==> config.mk <==
export PLATFORM = asap7
export DESIGN_NAME = lcd_panel_ctrl
export DESIGN_NICKNAME = d
export VERILOG_FILES = /design/src/rtl/lcd_pkg.sv /design/src/rtl/lcd_strap_decode.sv /design/src/rtl/lcd_panel_ctrl.sv
export SDC_FILE = /design/constraint.sdc
export NUM_CORES = 1
export LEC_CHECK = 0
export BUFFER_PORTS_ARGS = -buffer_cell BUFx3_ASAP7_75t_R
export CORE_AREA = 1 1 12.1 12.3
export CORNER = WC
export CTS_BUF_LIST = BUFx8_ASAP7_75t_R
export DETAILED_ROUTE_END_ITERATION = 16
export DIE_AREA = 0 0 13.1 13.3
export PLACE_DENSITY = 0.86
export SKIP_LAST_GASP = 1
export SYNTH_ARGS = -nofsm -noshare
export SYNTH_HDL_FRONTEND = slang
export SYNTH_HIERARCHICAL = 1
export SYNTH_MINIMUM_KEEP_SIZE = 0
export SYNTH_SLANG_ARGS = --single-unit
==> constraint.sdc <==
# times in ps, capacitances in fF
create_clock -name sys_clk -period 420 [get_ports sys_clk]
set_clock_uncertainty 5 [all_clocks]
set_input_delay 63 -clock sys_clk [delete_from_list [all_inputs] [get_ports sys_clk]]
set_output_delay 63 -clock sys_clk [all_outputs]
set_load 1 [all_outputs]
==> src/rtl/lcd_pkg.sv <==
// -----------------------------------------------------------------------------
// lcd_pkg
// Shared types and constants for the RGB LCD power-up / configuration
// sequencer: sequencer state enum, strap decode table entries (panel ID and
// active resolution), pixel-clock select encodings and the counter reload
// helper.
// -----------------------------------------------------------------------------
package lcd_pkg;

   // Width of the shared state down-counter.
   localparam int CNT_W = 20;

   typedef enum logic [2:0] {
      ST_SETTLE   = 3'd0,
      ST_SAMPLE_A = 3'd1,
      ST_SAMPLE_B = 3'd2,
      ST_RST_LOW  = 3'd3,
      ST_WAKE     = 3'd4,
      ST_BL_DLY   = 3'd5,
      ST_RUN      = 3'd6
   } lcd_state_e;

   // Strap code that falls through to the unknown-panel defaults; used to
   // force the fallback decode once sample retries are exhausted.
   localparam logic [2:0] STRAP_UNKNOWN = 3'b111;

   // Panel IDs by strap code (M2M1M0).
   localparam logic [15:0] ID_S000    = 16'h4342;
   localparam logic [15:0] ID_S001    = 16'h7084;
   localparam logic [15:0] ID_S010    = 16'h7016;
   localparam logic [15:0] ID_S100    = 16'h4384;
   localparam logic [15:0] ID_S101    = 16'h1018;
   localparam logic [15:0] ID_UNKNOWN = 16'h0000;

   // Active resolutions.
   localparam logic [10:0] H_480  = 11'd480;
   localparam logic [10:0] V_272  = 11'd272;
   localparam logic [10:0] H_800  = 11'd800;
   localparam logic [10:0] V_480  = 11'd480;
   localparam logic [10:0] H_1024 = 11'd1024;
   localparam logic [10:0] V_600  = 11'd600;
   localparam logic [10:0] H_1280 = 11'd1280;
   localparam logic [10:0] V_800  = 11'd800;

   // Pixel-clock select encodings for the divider.
   localparam logic [1:0] PCLK_SEL_480X272  = 2'd0;
   localparam logic [1:0] PCLK_SEL_800X480  = 2'd1;
   localparam logic [1:0] PCLK_SEL_1024X600 = 2'd2;
   localparam logic [1:0] PCLK_SEL_1280X800 = 2'd3;

   // Reload value for a state lasting n cycles: the state exits on the cycle
   // the counter reads zero, so load n-1; n=0 behaves like n=1.
   function automatic logic [CNT_W-1:0] cyc_load(input int unsigned n);
      logic [CNT_W-1:0] ld;
      if (n == 32'd0) begin
         ld = 20'd0;
      end else begin
         ld = CNT_W'(n - 32'd1);
      end
      return ld;
   endfunction

endpackage

==> src/rtl/lcd_strap_decode.sv <==
// -----------------------------------------------------------------------------
// lcd_strap_decode
// Combinational panel strap decoder.
//   strap    in  3  : {M2,M1,M0}
//   lcd_id   out 16 : panel ID (0x0000 for unrecognised codes)
//   h_disp   out 11 : active width
//   v_disp   out 11 : active height
//   pclk_sel out 2  : pixel-clock select
// -----------------------------------------------------------------------------
module lcd_strap_decode
   import lcd_pkg::*;
(
   input  logic [2:0]  strap,
   output logic [15:0] lcd_id,
   output logic [10:0] h_disp,
   output logic [10:0] v_disp,
   output logic [1:0]  pclk_sel
);

   // Strap code to panel configuration table.
   always_comb begin
      lcd_id   = ID_UNKNOWN;
      h_disp   = H_480;
      v_disp   = V_272;
      pclk_sel = PCLK_SEL_480X272;
      case (strap)
         3'b000: begin
            lcd_id = ID_S000; h_disp = H_480;  v_disp = V_272; pclk_sel = PCLK_SEL_480X272;
         end
         3'b001: begin
            lcd_id = ID_S001; h_disp = H_800;  v_disp = V_480; pclk_sel = PCLK_SEL_800X480;
         end
         3'b010: begin
            lcd_id = ID_S010; h_disp = H_1024; v_disp = V_600; pclk_sel = PCLK_SEL_1024X600;
         end
         3'b100: begin
            lcd_id = ID_S100; h_disp = H_800;  v_disp = V_480; pclk_sel = PCLK_SEL_800X480;
         end
         3'b101: begin
            lcd_id = ID_S101; h_disp = H_1280; v_disp = V_800; pclk_sel = PCLK_SEL_1280X800;
         end
         default: begin
            lcd_id = ID_UNKNOWN; h_disp = H_480; v_disp = V_272; pclk_sel = PCLK_SEL_480X272;
         end
      endcase
   end

endmodule

==> src/rtl/lcd_panel_ctrl.sv <==
// -----------------------------------------------------------------------------
// lcd_panel_ctrl
// Power-up and configuration sequencer for the RGB LCD path (sys_clk domain).
// Keeps the RGB pads released while the panel straps on lcd_rgb_i[23/15/7]
// are sampled twice and decoded, then sequences panel reset, display enable
// and backlight.
//   sys_clk, sys_rst  : clock, synchronous active-high reset
//   restart           : pulse, re-runs the whole sequence
//   lcd_rgb_i[23:0]   : pad input side of the RGB IOBUFs (straps)
//   bl_duty[7:0]      : backlight duty (LCD_BL_PWM_EN builds only)
//   rgb_oe            : 1 = drive RGB pads (IOBUF T = ~rgb_oe)
//   lcd_id, h_disp, v_disp, pclk_sel : decoded configuration, gate on id_valid
//   id_valid          : configuration outputs are stable
//   lcd_rst           : panel reset, active-low
//   disp_en           : timing generator enable
//   lcd_bl            : backlight
// Build option: define LCD_BL_PWM_EN for a PWM-dimmed backlight in RUN;
// otherwise lcd_bl is simply on in RUN and bl_duty is ignored.
// All outputs are registered from the current state.
// -----------------------------------------------------------------------------
module lcd_panel_ctrl #(
   parameter int unsigned SETTLE_CYC = 1000,
   parameter int unsigned SAMPLE_GAP = 64,
   parameter int unsigned MAX_RETRY  = 7,
   parameter int unsigned RST_CYC    = 5000,
   parameter int unsigned WAKE_CYC   = 250000,
   parameter int unsigned BL_DLY_CYC = 10000
) (
   input  logic        sys_clk,
   input  logic        sys_rst,
   input  logic        restart,
   input  logic [23:0] lcd_rgb_i,
   input  logic [7:0]  bl_duty,
   output logic        rgb_oe,
   output logic [15:0] lcd_id,
   output logic        id_valid,
   output logic [10:0] h_disp,
   output logic [10:0] v_disp,
   output logic [1:0]  pclk_sel,
   output logic        lcd_rst,
   output logic        disp_en,
   output logic        lcd_bl
);
   import lcd_pkg::*;

   localparam int RETRY_W = (MAX_RETRY < 32'd1) ? 1 : $clog2(MAX_RETRY + 32'd1);
   localparam logic [RETRY_W-1:0] RETRY_MAX = RETRY_W'(MAX_RETRY);

   localparam logic [CNT_W-1:0] SETTLE_LD = cyc_load(SETTLE_CYC);
   localparam logic [CNT_W-1:0] GAP_LD    = cyc_load(SAMPLE_GAP);
   localparam logic [CNT_W-1:0] RST_LD    = cyc_load(RST_CYC);
   localparam logic [CNT_W-1:0] WAKE_LD   = cyc_load(WAKE_CYC);
   localparam logic [CNT_W-1:0] BL_LD     = cyc_load(BL_DLY_CYC);

   lcd_state_e         state_q, state_d;
   logic [CNT_W-1:0]   cnt_q, cnt_d;
   logic [RETRY_W-1:0] retry_q, retry_d;
   logic [2:0]         strap_a_q, strap_a_d, strap_b_q, strap_b_d;

   logic        rgb_oe_q, rgb_oe_d, id_valid_q, id_valid_d;
   logic        lcd_rst_q, lcd_rst_d, disp_en_q, disp_en_d, lcd_bl_q, lcd_bl_d;
   logic [15:0] lcd_id_q, lcd_id_d;
   logic [10:0] h_disp_q, h_disp_d, v_disp_q, v_disp_d;
   logic [1:0]  pclk_sel_q, pclk_sel_d;

   logic [2:0]  strap_in_s, dec_strap_s;
   logic        match_s, proceed_s, bl_on_s;
   logic [15:0] dec_id_s;
   logic [10:0] dec_h_s, dec_v_s;
   logic [1:0]  dec_pclk_s;

   assign strap_in_s  = {lcd_rgb_i[23], lcd_rgb_i[15], lcd_rgb_i[7]};
   assign match_s     = (strap_a_q == strap_b_q);
   // Proceed on a confirmed strap, or give up and use the unknown default.
   assign proceed_s   = match_s || (retry_q == RETRY_MAX);
   assign dec_strap_s = match_s ? strap_a_q : STRAP_UNKNOWN;

   lcd_strap_decode u_decode (
      .strap    (dec_strap_s),
      .lcd_id   (dec_id_s),
      .h_disp   (dec_h_s),
      .v_disp   (dec_v_s),
      .pclk_sel (dec_pclk_s)
   );

`ifdef LCD_BL_PWM_EN
   logic [7:0] pwm_cnt_q, pwm_cnt_d;

   // Free-running PWM phase counter.
   always_comb begin
      pwm_cnt_d = pwm_cnt_q + 8'd1;
   end

   // PWM phase register.
   always_ff @(posedge sys_clk) begin
      if (sys_rst) begin
         pwm_cnt_q <= 8'd0;
      end else begin
         pwm_cnt_q <= pwm_cnt_d;
      end
   end

   assign bl_on_s = (pwm_cnt_q < bl_duty);
`else
   logic unused_bl_duty_s;
   assign unused_bl_duty_s = ^bl_duty;
   assign bl_on_s = 1'b1;
`endif

   // Sequencer next state, shared down-counter, strap capture and retry count.
   always_comb begin
      state_d   = state_q;
      cnt_d     = cnt_q;
      retry_d   = retry_q;
      strap_a_d = strap_a_q;
      strap_b_d = strap_b_q;
      if (restart) begin
         state_d = ST_SETTLE;
         cnt_d   = SETTLE_LD;
         // Restart inside SETTLE only re-arms the settle time.
         if (state_q != ST_SETTLE) begin
            retry_d = {RETRY_W{1'b0}};
         end else begin
            retry_d = retry_q;
         end
      end else begin
         case (state_q)
            ST_SETTLE: begin
               if (cnt_q == 20'd0) begin
                  strap_a_d = strap_in_s;
                  state_d   = ST_SAMPLE_A;
                  cnt_d     = GAP_LD;
               end else begin
                  cnt_d = cnt_q - 20'd1;
               end
            end
            ST_SAMPLE_A: begin
               if (cnt_q == 20'd0) begin
                  strap_b_d = strap_in_s;
                  state_d   = ST_SAMPLE_B;
                  cnt_d     = 20'd0;
               end else begin
                  cnt_d = cnt_q - 20'd1;
               end
            end
            ST_SAMPLE_B: begin
               if (proceed_s) begin
                  state_d = ST_RST_LOW;
                  cnt_d   = RST_LD;
                  retry_d = {RETRY_W{1'b0}};
               end else begin
                  state_d = ST_SETTLE;
                  cnt_d   = SETTLE_LD;
                  retry_d = retry_q + RETRY_W'(1'b1);
               end
            end
            ST_RST_LOW: begin
               if (cnt_q == 20'd0) begin
                  state_d = ST_WAKE;
                  cnt_d   = WAKE_LD;
               end else begin
                  cnt_d = cnt_q - 20'd1;
               end
            end
            ST_WAKE: begin
               if (cnt_q == 20'd0) begin
                  state_d = ST_BL_DLY;
                  cnt_d   = BL_LD;
               end else begin
                  cnt_d = cnt_q - 20'd1;
               end
            end
            ST_BL_DLY: begin
               if (cnt_q == 20'd0) begin
                  state_d = ST_RUN;
                  cnt_d   = 20'd0;
               end else begin
                  cnt_d = cnt_q - 20'd1;
               end
            end
            ST_RUN: begin
               state_d = ST_RUN;
            end
            default: begin
               state_d = ST_SETTLE;
               cnt_d   = SETTLE_LD;
               retry_d = {RETRY_W{1'b0}};
            end
         endcase
      end
   end

   // Output values for the next cycle; configuration holds unless newly decoded.
   always_comb begin
      rgb_oe_d   = 1'b0;
      lcd_rst_d  = 1'b1;
      disp_en_d  = 1'b0;
      lcd_bl_d   = 1'b0;
      id_valid_d = id_valid_q;
      lcd_id_d   = lcd_id_q;
      h_disp_d   = h_disp_q;
      v_disp_d   = v_disp_q;
      pclk_sel_d = pclk_sel_q;
      if (restart) begin
         id_valid_d = 1'b0;
      end else begin
         case (state_q)
            ST_SETTLE, ST_SAMPLE_A: begin
               id_valid_d = 1'b0;
            end
            ST_SAMPLE_B: begin
               if (proceed_s) begin
                  id_valid_d = 1'b1;
                  lcd_id_d   = dec_id_s;
                  h_disp_d   = dec_h_s;
                  v_disp_d   = dec_v_s;
                  pclk_sel_d = dec_pclk_s;
               end else begin
                  id_valid_d = 1'b0;
               end
            end
            ST_RST_LOW: begin
               rgb_oe_d  = 1'b1;
               lcd_rst_d = 1'b0;
            end
            ST_WAKE: begin
               rgb_oe_d = 1'b1;
            end
            ST_BL_DLY: begin
               rgb_oe_d  = 1'b1;
               disp_en_d = 1'b1;
            end
            ST_RUN: begin
               rgb_oe_d  = 1'b1;
               disp_en_d = 1'b1;
               lcd_bl_d  = bl_on_s;
            end
            default: begin
               id_valid_d = 1'b0;
            end
         endcase
      end
   end

   // State, counter and output registers.
   always_ff @(posedge sys_clk) begin
      if (sys_rst) begin
         state_q    <= ST_SETTLE;
         cnt_q      <= SETTLE_LD;
         retry_q    <= {RETRY_W{1'b0}};
         strap_a_q  <= 3'b000;
         strap_b_q  <= 3'b000;
         rgb_oe_q   <= 1'b0;
         lcd_id_q   <= 16'h0000;
         id_valid_q <= 1'b0;
         h_disp_q   <= H_480;
         v_disp_q   <= V_272;
         pclk_sel_q <= PCLK_SEL_480X272;
         lcd_rst_q  <= 1'b1;
         disp_en_q  <= 1'b0;
         lcd_bl_q   <= 1'b0;
      end else begin
         state_q    <= state_d;
         cnt_q      <= cnt_d;
         retry_q    <= retry_d;
         strap_a_q  <= strap_a_d;
         strap_b_q  <= strap_b_d;
         rgb_oe_q   <= rgb_oe_d;
         lcd_id_q   <= lcd_id_d;
         id_valid_q <= id_valid_d;
         h_disp_q   <= h_disp_d;
         v_disp_q   <= v_disp_d;
         pclk_sel_q <= pclk_sel_d;
         lcd_rst_q  <= lcd_rst_d;
         disp_en_q  <= disp_en_d;
         lcd_bl_q   <= lcd_bl_d;
      end
   end

   assign rgb_oe   = rgb_oe_q;
   assign lcd_id   = lcd_id_q;
   assign id_valid = id_valid_q;
   assign h_disp   = h_disp_q;
   assign v_disp   = v_disp_q;
   assign pclk_sel = pclk_sel_q;
   assign lcd_rst  = lcd_rst_q;
   assign disp_en  = disp_en_q;
   assign lcd_bl   = lcd_bl_q;

endmodule

=== Word-level counts from Yosys, hierarchy flattened ===
Index checks and enable logic that the tools add are counted.

* Input bits: 35
* Bits in latches: 0
* Bits in read-only memories: 0
* Bits in writable memories: 0
* Word-level logic and storage cells: 80
* Flip-flop bits (word level): 77
* Output and inout port bits: 45
* Memories kept: 0

* Equal/unequal tests: 19
* Add/sub/neg operators: 2
* Bitwise operators: 1
* Shifts and indexed selects: 0
* Reduce and logical (&&, ||, !) cells: 16
* Mux-type cells: 28
* Order comparisons: 0
* Div/mod/pow operators: 0
* $mul: 0

{| class="wikitable"
|+ Operators with widths
! cell !! count
|-
| $pmux 20 s6 || 1
|-
| $mux 20 || 4
|-
| $pmux 15 s5 || 1
|-
| $pmux 11 s3 || 1
|-
| $pmux 10 s3 || 1
|-
| $mux 3 || 9
|-
| $pmux 3 s7 || 1
|-
| $logic_not 20->1 || 1
|-
| $sub 20x1->20 const B || 1
|-
| $eq 3x3->1 const B || 6
|-
| $mux 13 || 1
|-
| $ne 2x2->1 const B || 5
|-
| $eq 3x2->1 const B || 3
|-
| $reduce_and 3->1 || 3
|-
| $reduce_or 2->1 || 4
|-
| $eq 3x1->1 const B || 2
|-
| $logic_not 3->1 || 2
|-
| $pmux 2 s3 || 1
|-
| $pmux 3 s2 || 1
|-
| $reduce_or 6->1 || 1
|-
| $mux 1 || 5
|-
| $reduce_and 5->1 || 1
|-
| $ne 2x1->1 const B || 2
|-
| $reduce_or 4->1 || 1
|-
| other kinds (8) || 8
|}

=== Longest topological paths before layout ===
Gate-level depths: netlist of run 1.

* Word-level depth: 5
* Gate-level depth with buffers: 11
* Depth with buffers taken out: 8

=== Hierarchy ===
The synthesis of run 1 kept the hierarchy.

{| class="wikitable"
|+ By module, submodules not included
! module !! times used !! cells each !! area each (µm²) !! seq. area each (µm²)
|-
| lcd_panel_ctrl || 1 || 476 || 58.276 || 22.453
|-
| lcd_strap_decode || 1 || 52 || 4.913 || 0.000
|}

=== Least setup slack after synthesis of run 1 ===
OpenSTA, ideal clock, no wires.

* Path kind: reg-to-reg
* Start: reg strap_a_q[0]
* End: reg lcd_id_q[4] (netlist: lcd_id[4])
* Period minus slack after synthesis: 484.5 ps
* Cell stages (with the launch flop): 12
* Required time: 406.5 ps
* Buffers on the path: 4
* Library setup time: 8.5 ps
* Slack: -64.5 ps
* Arrival: 471.1 ps
* Path through: DFFHQNx1 XOR2x2 NOR3x1 NAND2x1 BUFx4f INVx4 AND3x1 BUFx6f OR2x6 BUFx2 OA211x2 BUFx2

* Longest elaborated chain between the ends: 4
* Elaborated cells on any way between the ends: 10
* Those cells by class: eq/ne: 5; mux: 2; reduce/logical: 3

{| class="wikitable"
|+ RTL lines
! item !! RTL line !! text
|-
| start: declaration || lcd_panel_ctrl.sv:58 || <nowiki>logic [2:0] strap_a_q, strap_a_d, strap_b_q, strap_b_d;</nowiki>
|-
| start signal: assignment || lcd_panel_ctrl.sv:266 || <nowiki>strap_a_q <= strap_a_d;</nowiki>
|-
| $eq 3x3->1 * || lcd_panel_ctrl.sv:73 || <nowiki>assign match_s = (strap_a_q == strap_b_q);</nowiki>
|-
| $mux 3 * || lcd_panel_ctrl.sv:76 || <nowiki>assign dec_strap_s = match_s ? strap_a_q : STRAP_UNKNOWN;</nowiki>
|-
| net dec_strap_s[1] || lcd_panel_ctrl.sv:66 || <nowiki>logic [2:0] strap_in_s, dec_strap_s;</nowiki>
|-
| $eq 3x3->1, or another cell as far along || lcd_strap_decode.sv:26 || <nowiki>case (strap)</nowiki>
|-
| $pmux 15 s5 * || lcd_strap_decode.sv:26 ||
|-
| net dec_id_s[4] || lcd_panel_ctrl.sv:68 || <nowiki>logic [15:0] dec_id_s;</nowiki>
|-
| end signal: assignment || lcd_panel_ctrl.sv:269 || <nowiki>lcd_id_q <= lcd_id_d;</nowiki>
|-
| end: declaration || lcd_panel_ctrl.sv:62 || <nowiki>logic [15:0] lcd_id_q, lcd_id_d;</nowiki>
|}

Mark *: on every way through the listed nets, which the timed path passes. The rest lies on a longest branch.
A chain may end at the register's enable or synchronous reset.

=== Worst setup path in the final report of run 1 ===
* Start: reg strap_b_q[1]
* End: reg v_disp_q[5] (netlist: v_disp[5])

* Longest elaborated chain between the ends: 5
* Elaborated cells on any way between the ends: 10
* Those cells by class: eq/ne: 5; mux: 2; reduce/logical: 3

{| class="wikitable"
|+ RTL lines
! item !! RTL line !! text
|-
| start: declaration || lcd_panel_ctrl.sv:58 ||
|-
| start signal: assignment || lcd_panel_ctrl.sv:267 || <nowiki>strap_b_q <= strap_b_d;</nowiki>
|-
| $eq 3x3->1 * || lcd_panel_ctrl.sv:73 ||
|-
| $mux 3 || lcd_panel_ctrl.sv:76 ||
|-
| $eq 3x1->1 or $eq 3x3->1 (tied branches) || lcd_strap_decode.sv:26 ||
|-
| $reduce_or 2->1 (no source line) || - ||
|-
| $pmux 10 s3 || lcd_strap_decode.sv:26 ||
|-
| end signal: assignment || lcd_panel_ctrl.sv:272 || <nowiki>v_disp_q <= v_disp_d;</nowiki>
|-
| end: declaration || lcd_panel_ctrl.sv:63 || <nowiki>logic [10:0] h_disp_q, h_disp_d, v_disp_q, v_disp_d;</nowiki>
|}

Mark *: on every way between the ends. The rest lies on a longest branch, timed or not.

==> metrics, run 1 <==
status finished, violations left; failing checks setup timing; slew at the pin closest to its max-slew limit 100 ps; clk slew on worst S/H paths 24 ps; Setup CP Type flip-flop to flip-flop; xor and xnor fraction of the mapped netlist area 3.30%; Relative slew margins 68.6%; sequential area share after synthesis 35.5%; core area 123 sq um; Iter 0 DRT Violations 107; Comb power frac 3.3%; vias in the first global route 3978; switching power share of the total 22.4%; first-pass GRT wire length 1.72 mm; ANT nets after route 0; Die X 13.1 um; largest net degree at the start of global routing 48; initial core utilization 51.6%; # fillers 567; drt wl/cell 1.68 um; Period minus WS final 426 ps; static leakage 1.20 uW; CTS Buf Count 9; Placed Area 67.5 sq um; max-cap check violation count 0; post-layout util 59.5%; CTS Buffer Depth 2; routed wl M3 577 um; adder-cell share of the synthesized area 0.208%; final period utilization 101%; worst skew pair latency 78 ps; Final GP Congestion 0.520; H-tree depth 3; Crit path arrival time 478 ps; critical path launch point strap_b_q[1]; Placed Instances 629; Yosys warning total 33; Non-Filler Instances 666; Hold Vio Cnt, Final 0; DPL Wire Length 790 um; root buf cell BUFx8; pwr/cell area 4210 nW/um^2; unrepaired setup endpoints after global routing true; mapped cell area 63.2 sq um; Simple-Gate Fraction of Synth Area 22.2%; I/O Buffers 50; Syn Inst Count 528; Antenna Cells 0; Final #Nets 614; CTS sink cnt 77; Int Pwr 237 uW; complex-gate fraction of the synthesized area 20.7%; main combinational cell family by area after synthesis simple AND/OR/NAND/NOR gates; CTS tree done; synthesized flop and latch total 77; prevailing post-synth register cell DFFHQNx1; DRT Pass-1 Iters 4; Mean Syn Cell Area 0.120 sq um; Worst EP required 473 ps; # setup viols final 35; M4 wire length 102 um; detailed-route via count 4350; fmax 2.35 GHz; vias per cell 6.53; Clk pwr share 40.7%; final WL 1.12 mm; die area 174 sq um; worst-path maximum fanout 6; routed length on M2 408 um; final count of pins violating max slew 0; GRT Util Overall 7.50%; DRC Markers 0; worst r2r src strap_b_q[1]; Final Cell Area 72.9 sq um; Worst Hold Launch sys_rst; critical path launch point type flip-flop; IO Pins 80; Max VDD drop 3.02 mV; Layout area overhead 15.3%; part of the power in registers 55.9%; commonest non-fill, non-tap cells in the layout 77 x DFFHQNx1, 70 x INVx1, 58 x BUFx3; ratio of cells with drive above 1 in the final layout 44.5%; net switching power 68.8 uW; Die Y 13.3 um; synth unique cells 44; # rows 41; Worst setup EP type flip-flop; GRT overflow 0; Async SR Flop Fraction 0%; commonest non-fill, non-tap cell in the layout DFFHQNx1; Final WS setup -5.51 ps; hold-fix buffers at CTS 0; Hold Path Class primary input to flip-flop
-- Yosys cell counts (5+ instances only) --
| cell | number | area, sq um |
|---|---|---|
| AND2x2 | 9 | 0.787 |
| AO21x1 | 25 | 2.19 |
| OA21x2 | 8 | 0.816 |
| BUFx2 | 84 | 6.12 |
| XNOR2x2 | 7 | 1.12 |
| AND4x1 | 12 | 1.22 |
| XOR2x2 | 6 | 0.962 |
| AOI21x1 | 6 | 0.700 |
| DFFHQNx1 | 77 | 22.5 |
| NAND2x1 | 58 | 5.07 |
| OA211x2 | 49 | 5.72 |
| AND3x1 | 14 | 1.22 |
| NOR2x1 | 19 | 1.66 |
| INVx1 | 71 | 3.11 |
| BUFx3 | 7 | 0.612 |
| OAI21x1 | 10 | 1.17 |
| OR2x2 | 7 | 0.612 |
| OR3x1 | 10 | 0.875 |
| AO32x1 | 5 | 0.583 |
-- power by group through the flow --
stage / Combinational [uW] / Sequential (uW) / Clock [uW]
after floorplan: 9.44 / 178 / 0
after global placement: 9.79 / 177 / 0
after detailed placement: 10.0 / 177 / 0
after CTS: 10.0 / 172 / 126
after global routing: 10.7 / 171 / 132
final: 10.2 / 171 / 125
-- registers in the layout, indices dropped and copies added, names as in the netlist --
name       count
h_disp        11
pclk_sel       2
state_q        3
rgb_oe         1
v_disp        11
lcd_id        16
lcd_bl         1
cnt_q         20
strap_a_q      3
disp_en        1
id_valid       1
strap_b_q      3
lcd_rst        1
retry_q        3
-- worst paths after layout --
path                              endpoint  slack (ps)  cells after the start
worst max register to register   v_disp[5]          -6                      7
worst min-delay path            retry_q[1]          11                      2
worst max-delay path             v_disp[5]          -6                      7
worst min register to register  retry_q[2]          81                      1
-- per-layer routing --
metal | GRT usage (%) | up-vias | share of wire [%]
M1 | - | 1772 | -
M2 | 16.1 | 2332 | 36
M3 | 14.9 | 213 | 51
M4 | 2.71 | 33 | 9.1
M5 | 3.08 | 0 | 2.9
M6 | 0 | 0 | 0
M7 | 0 | - | 0
-- cell families (layout without fill, tap and decap cells) --
kind of cell | count (synthesis) | count (layout)
AO/OA/AOI/OAI | 115 | 115
XOR/XNOR | 13 | 13
adder cells (fa/ha/maj) | 1 | 1
buffers and inverters | 174 | 217
flip-flops | 77 | 77
other | 1 | 14
AND/OR/NAND/NOR | 147 | 147
-- critical path, cell delays in order (launching register included) --
cell and delay, ps:
DFFHQNx1 85, XOR2x2 56, OA33x2 61, OR3x2 64, BUFx6f 40, BUFx12f 35, NAND2x2 15, OA211x2 42
-- cell type report --
| type | count | area (sq um) | share of cell area (%) |
|---|---|---|---|
| Clock buffer | 9 | 1.57 | 2.16 |
| Clock inverter | 7 | 0.510 | 0.700 |
| Inverter | 74 | 3.34 | 4.58 |
| Multi-Input combinational cell | 276 | 30.2 | 41.5 |
| Sequential cell | 77 | 22.5 | 30.8 |
| Tap cell | 82 | 2.39 | 3.28 |
| Tie cell | 14 | 0.612 | 0.840 |
| Timing Repair Buffer | 127 | 11.8 | 16.2 |
-- repair_timing --
item | CTS | global route
cloned | 0 | 7
hold endpoints to repair | 0 | 0
endpoints found under the setup margin | 40 | 45
resized for setup | 3 | 33
pin swaps | 0 | 11
setup buffers | 0 | 14
-- per-stage QoR --
stage	setup TNS (ps)	worst slack (ps)	hold slack, ps	total power (uW)
finish	-111	-5.51	11.4	307
global route	-345	-15.7	8.64	314
CTS	-49.4	-5.17	9.28	308
detailed placement	-246	-11.5	80.2	187
global placement	-155	-6.45	77.8	187
floorplan	-1230	-54.0	74.5	187
No activity file was read; power rests on OpenSTA's default activity.
==> inputs of run 2 (changes only) <==
--- a/config.mk
+++ b/config.mk
@@ -6,12 +6,12 @@
 export NUM_CORES = 1
 export LEC_CHECK = 0
 export BUFFER_PORTS_ARGS = -buffer_cell BUFx3_ASAP7_75t_R
-export CORE_AREA = 1 1 12.1 12.3
+export CORE_AREA = 1 1 12.9 13.1
 export CORNER = WC
 export CTS_BUF_LIST = BUFx8_ASAP7_75t_R
 export DETAILED_ROUTE_END_ITERATION = 16
-export DIE_AREA = 0 0 13.1 13.3
-export PLACE_DENSITY = 0.86
+export DIE_AREA = 0 0 13.9 14.1
+export PLACE_DENSITY = 0.78
 export SKIP_LAST_GASP = 1
 export SYNTH_ARGS = -nofsm -noshare
 export SYNTH_HDL_FRONTEND = slang
==> run 2 against run 1 <==
  * The flow still finishes with violations (setup timing)
  * Routed wire length fell by 2.9%
  * Critical path depth decreased by 1
  * Non-clock buffer count shrank 13
  * Final cell count decreased by 1.4%
  * Sequential power barely moved
  * Clock power hardly changed
  * Maximum frequency decreased by 1.2%
  * Die area up 12%
  * Highest routed layer unchanged
==> metrics, run 2 (same netlist as run 1, synthesis figures left out) <==
Non-Filler Instances 657; Crit path arrival time 483 ps; Final WS setup -10.7 ps; ANT nets after route 0; final count of pins violating max slew 0; Max VDD drop 1.55 mV; Hold Path Class primary input to flip-flop; slew at the pin closest to its max-slew limit 122 ps; post-layout util 50.5%; CTS tree done; root buf cell BUFx8; DRC Markers 0; final period utilization 103%; worst r2r src strap_a_q[0]; # setup viols final 38; CTS Buf Count 9; critical path launch point type flip-flop; Setup CP Type flip-flop to flip-flop; largest net degree at the start of global routing 43; Relative slew margins 61.9%; failing checks setup timing; max-cap check violation count 0; Final #Nets 601; Worst EP required 472 ps; DPL Wire Length 793 um; final WL 1.09 mm; Hold Vio Cnt, Final 0; Most flops, register cnt_q; commonest non-fill, non-tap cells in the layout 77 x DFFHQNx1, 69 x INVx1, 57 x BUFx3; status finished, violations left; worst slack, placed -11.5 ps; IO Pins 80; worst-path maximum fanout 29; vias in the first global route 3981; unrepaired setup endpoints after global routing true; # rows 44; Placed Instances 638; Tot Pwr 308 uW; R2R setup slack -11 ps; initial core utilization 45.0%; DRT Pass-1 Iters 4; clk slew on worst S/H paths 24 ps; CTS Buffer Depth 2; Worst Hold Launch sys_rst; die area 196 sq um; pwr/cell area 4330 nW/um^2; Worst Hold Depth 2; I/O Buffers 50; first-pass GRT wire length 1.79 mm; Hold Path End retry_q[1]; detailed-route via count 4251; vias per cell 6.47; Period minus WS final 431 ps; fmax 2.32 GHz; commonest non-fill, non-tap cell in the layout DFFHQNx1; number of flip-flops in the largest register 20; Die X 13.9 um; Crit Reg-Reg Endpoint lcd_id[9]; core area 140 sq um; GRT Util Overall 7.03%; ratio of cells with drive above 1 in the final layout 43.1%; Layout area overhead 12.4%; setup TNS -202 ps; Final GP Congestion 0.557; drt wl/cell 1.66 um; Worst Reg2Reg Path Length in Cells 6; GRT overflow 0; Die Y 14.1 um; static leakage 1.13 uW; Worst setup EP type flip-flop; Antenna Cells 0; Iter 0 DRT Violations 50; CTS sink cnt 77; H-tree depth 3; worst skew pair latency 77 ps
[run 2: changes by cell type in the layout (fill, tap and decap cells not counted), moves of 2 or more]
| cell | previous run | this run |
|---|---|---|
| BUFx6f | 8 | 4 |
| BUFx2 | 54 | 50 |
| BUFx12f | 4 | 2 |
| INVx3 | 2 | 0 |
[run 2: what timing repair did]
action,CTS,global route
hold buffers,0,0
pin swaps,0,2
setup buffers,0,2
gates resized for setup,7,12
setup endpoints to repair,31,48
cloned,0,3
[run 2: where the power goes]
| part | leakage (uW) | switching (uW) | internal [uW] |
|---|---|---|---|
| Sequential | 0.205 | 0.149 | 171 |
| Combinational | 0.886 | 5.94 | 3.29 |
| Clock | 0.0376 | 59.7 | 66.2 |
[run 2: area by class of cell]
type,instances,area (sq um)
tie cells,14,0.612
multi-input cells,276,30.1
repair buffers,114,9.86
inverters,74,3.34
fillers,709,69.5
clock inverters,4,0.306
flip-flops and latches,77,22.5
well taps,88,2.57
clock buffers,10,1.75
[run 2: worst max-delay path by stage]
| stage | start | endpoint | slack, ps | cells after the start |
|---|---|---|---|---|
| after detailed placement | strap_b_q[0] | lcd_id[13] | -12 | 7 |
| after floorplan | strap_a_q[1] | lcd_id[4] | -54 | 11 |
| after global placement | strap_b_q[0] | lcd_id[13] | -8 | 7 |
| final | strap_a_q[0] | lcd_id[9] | -11 | 6 |
| after global routing | strap_a_q[0] | lcd_id[9] | -20 | 6 |
| after CTS | strap_b_q[0] | lcd_id[7] | -6 | 7 |
[run 2: per-stage QoR]
step | area, sq um | hold WS, ps
final | 71.0 | 12.3
after global routing | 71.0 | 11.7
after CTS | 70.2 | 10.6
after detailed placement | 67.9 | 79.3
after global placement | 67.9 | 79.1
after floorplan | 65.3 | 74.5
[run 2: metal layers]
layer	part of all wire [%]	vias to the layer above	GRT usage, %	wire length [um]
M7	0	-	0	0
M6	0	0	0	0
M5	2.7	0	2.06	29
M4	8.9	33	2.99	97
M3	51	210	14.4	555
M2	37	2263	14.7	408
M1	-	1745	-	-
[run 2: critical path, cell delays in order, from the launching register on]
cell,delay [ps]
DFFHQNx1,85
XOR2x2,58
OA33x2,62
OR3x2,82
BUFx12f,49
NAND2x1,22
OA211x2,41
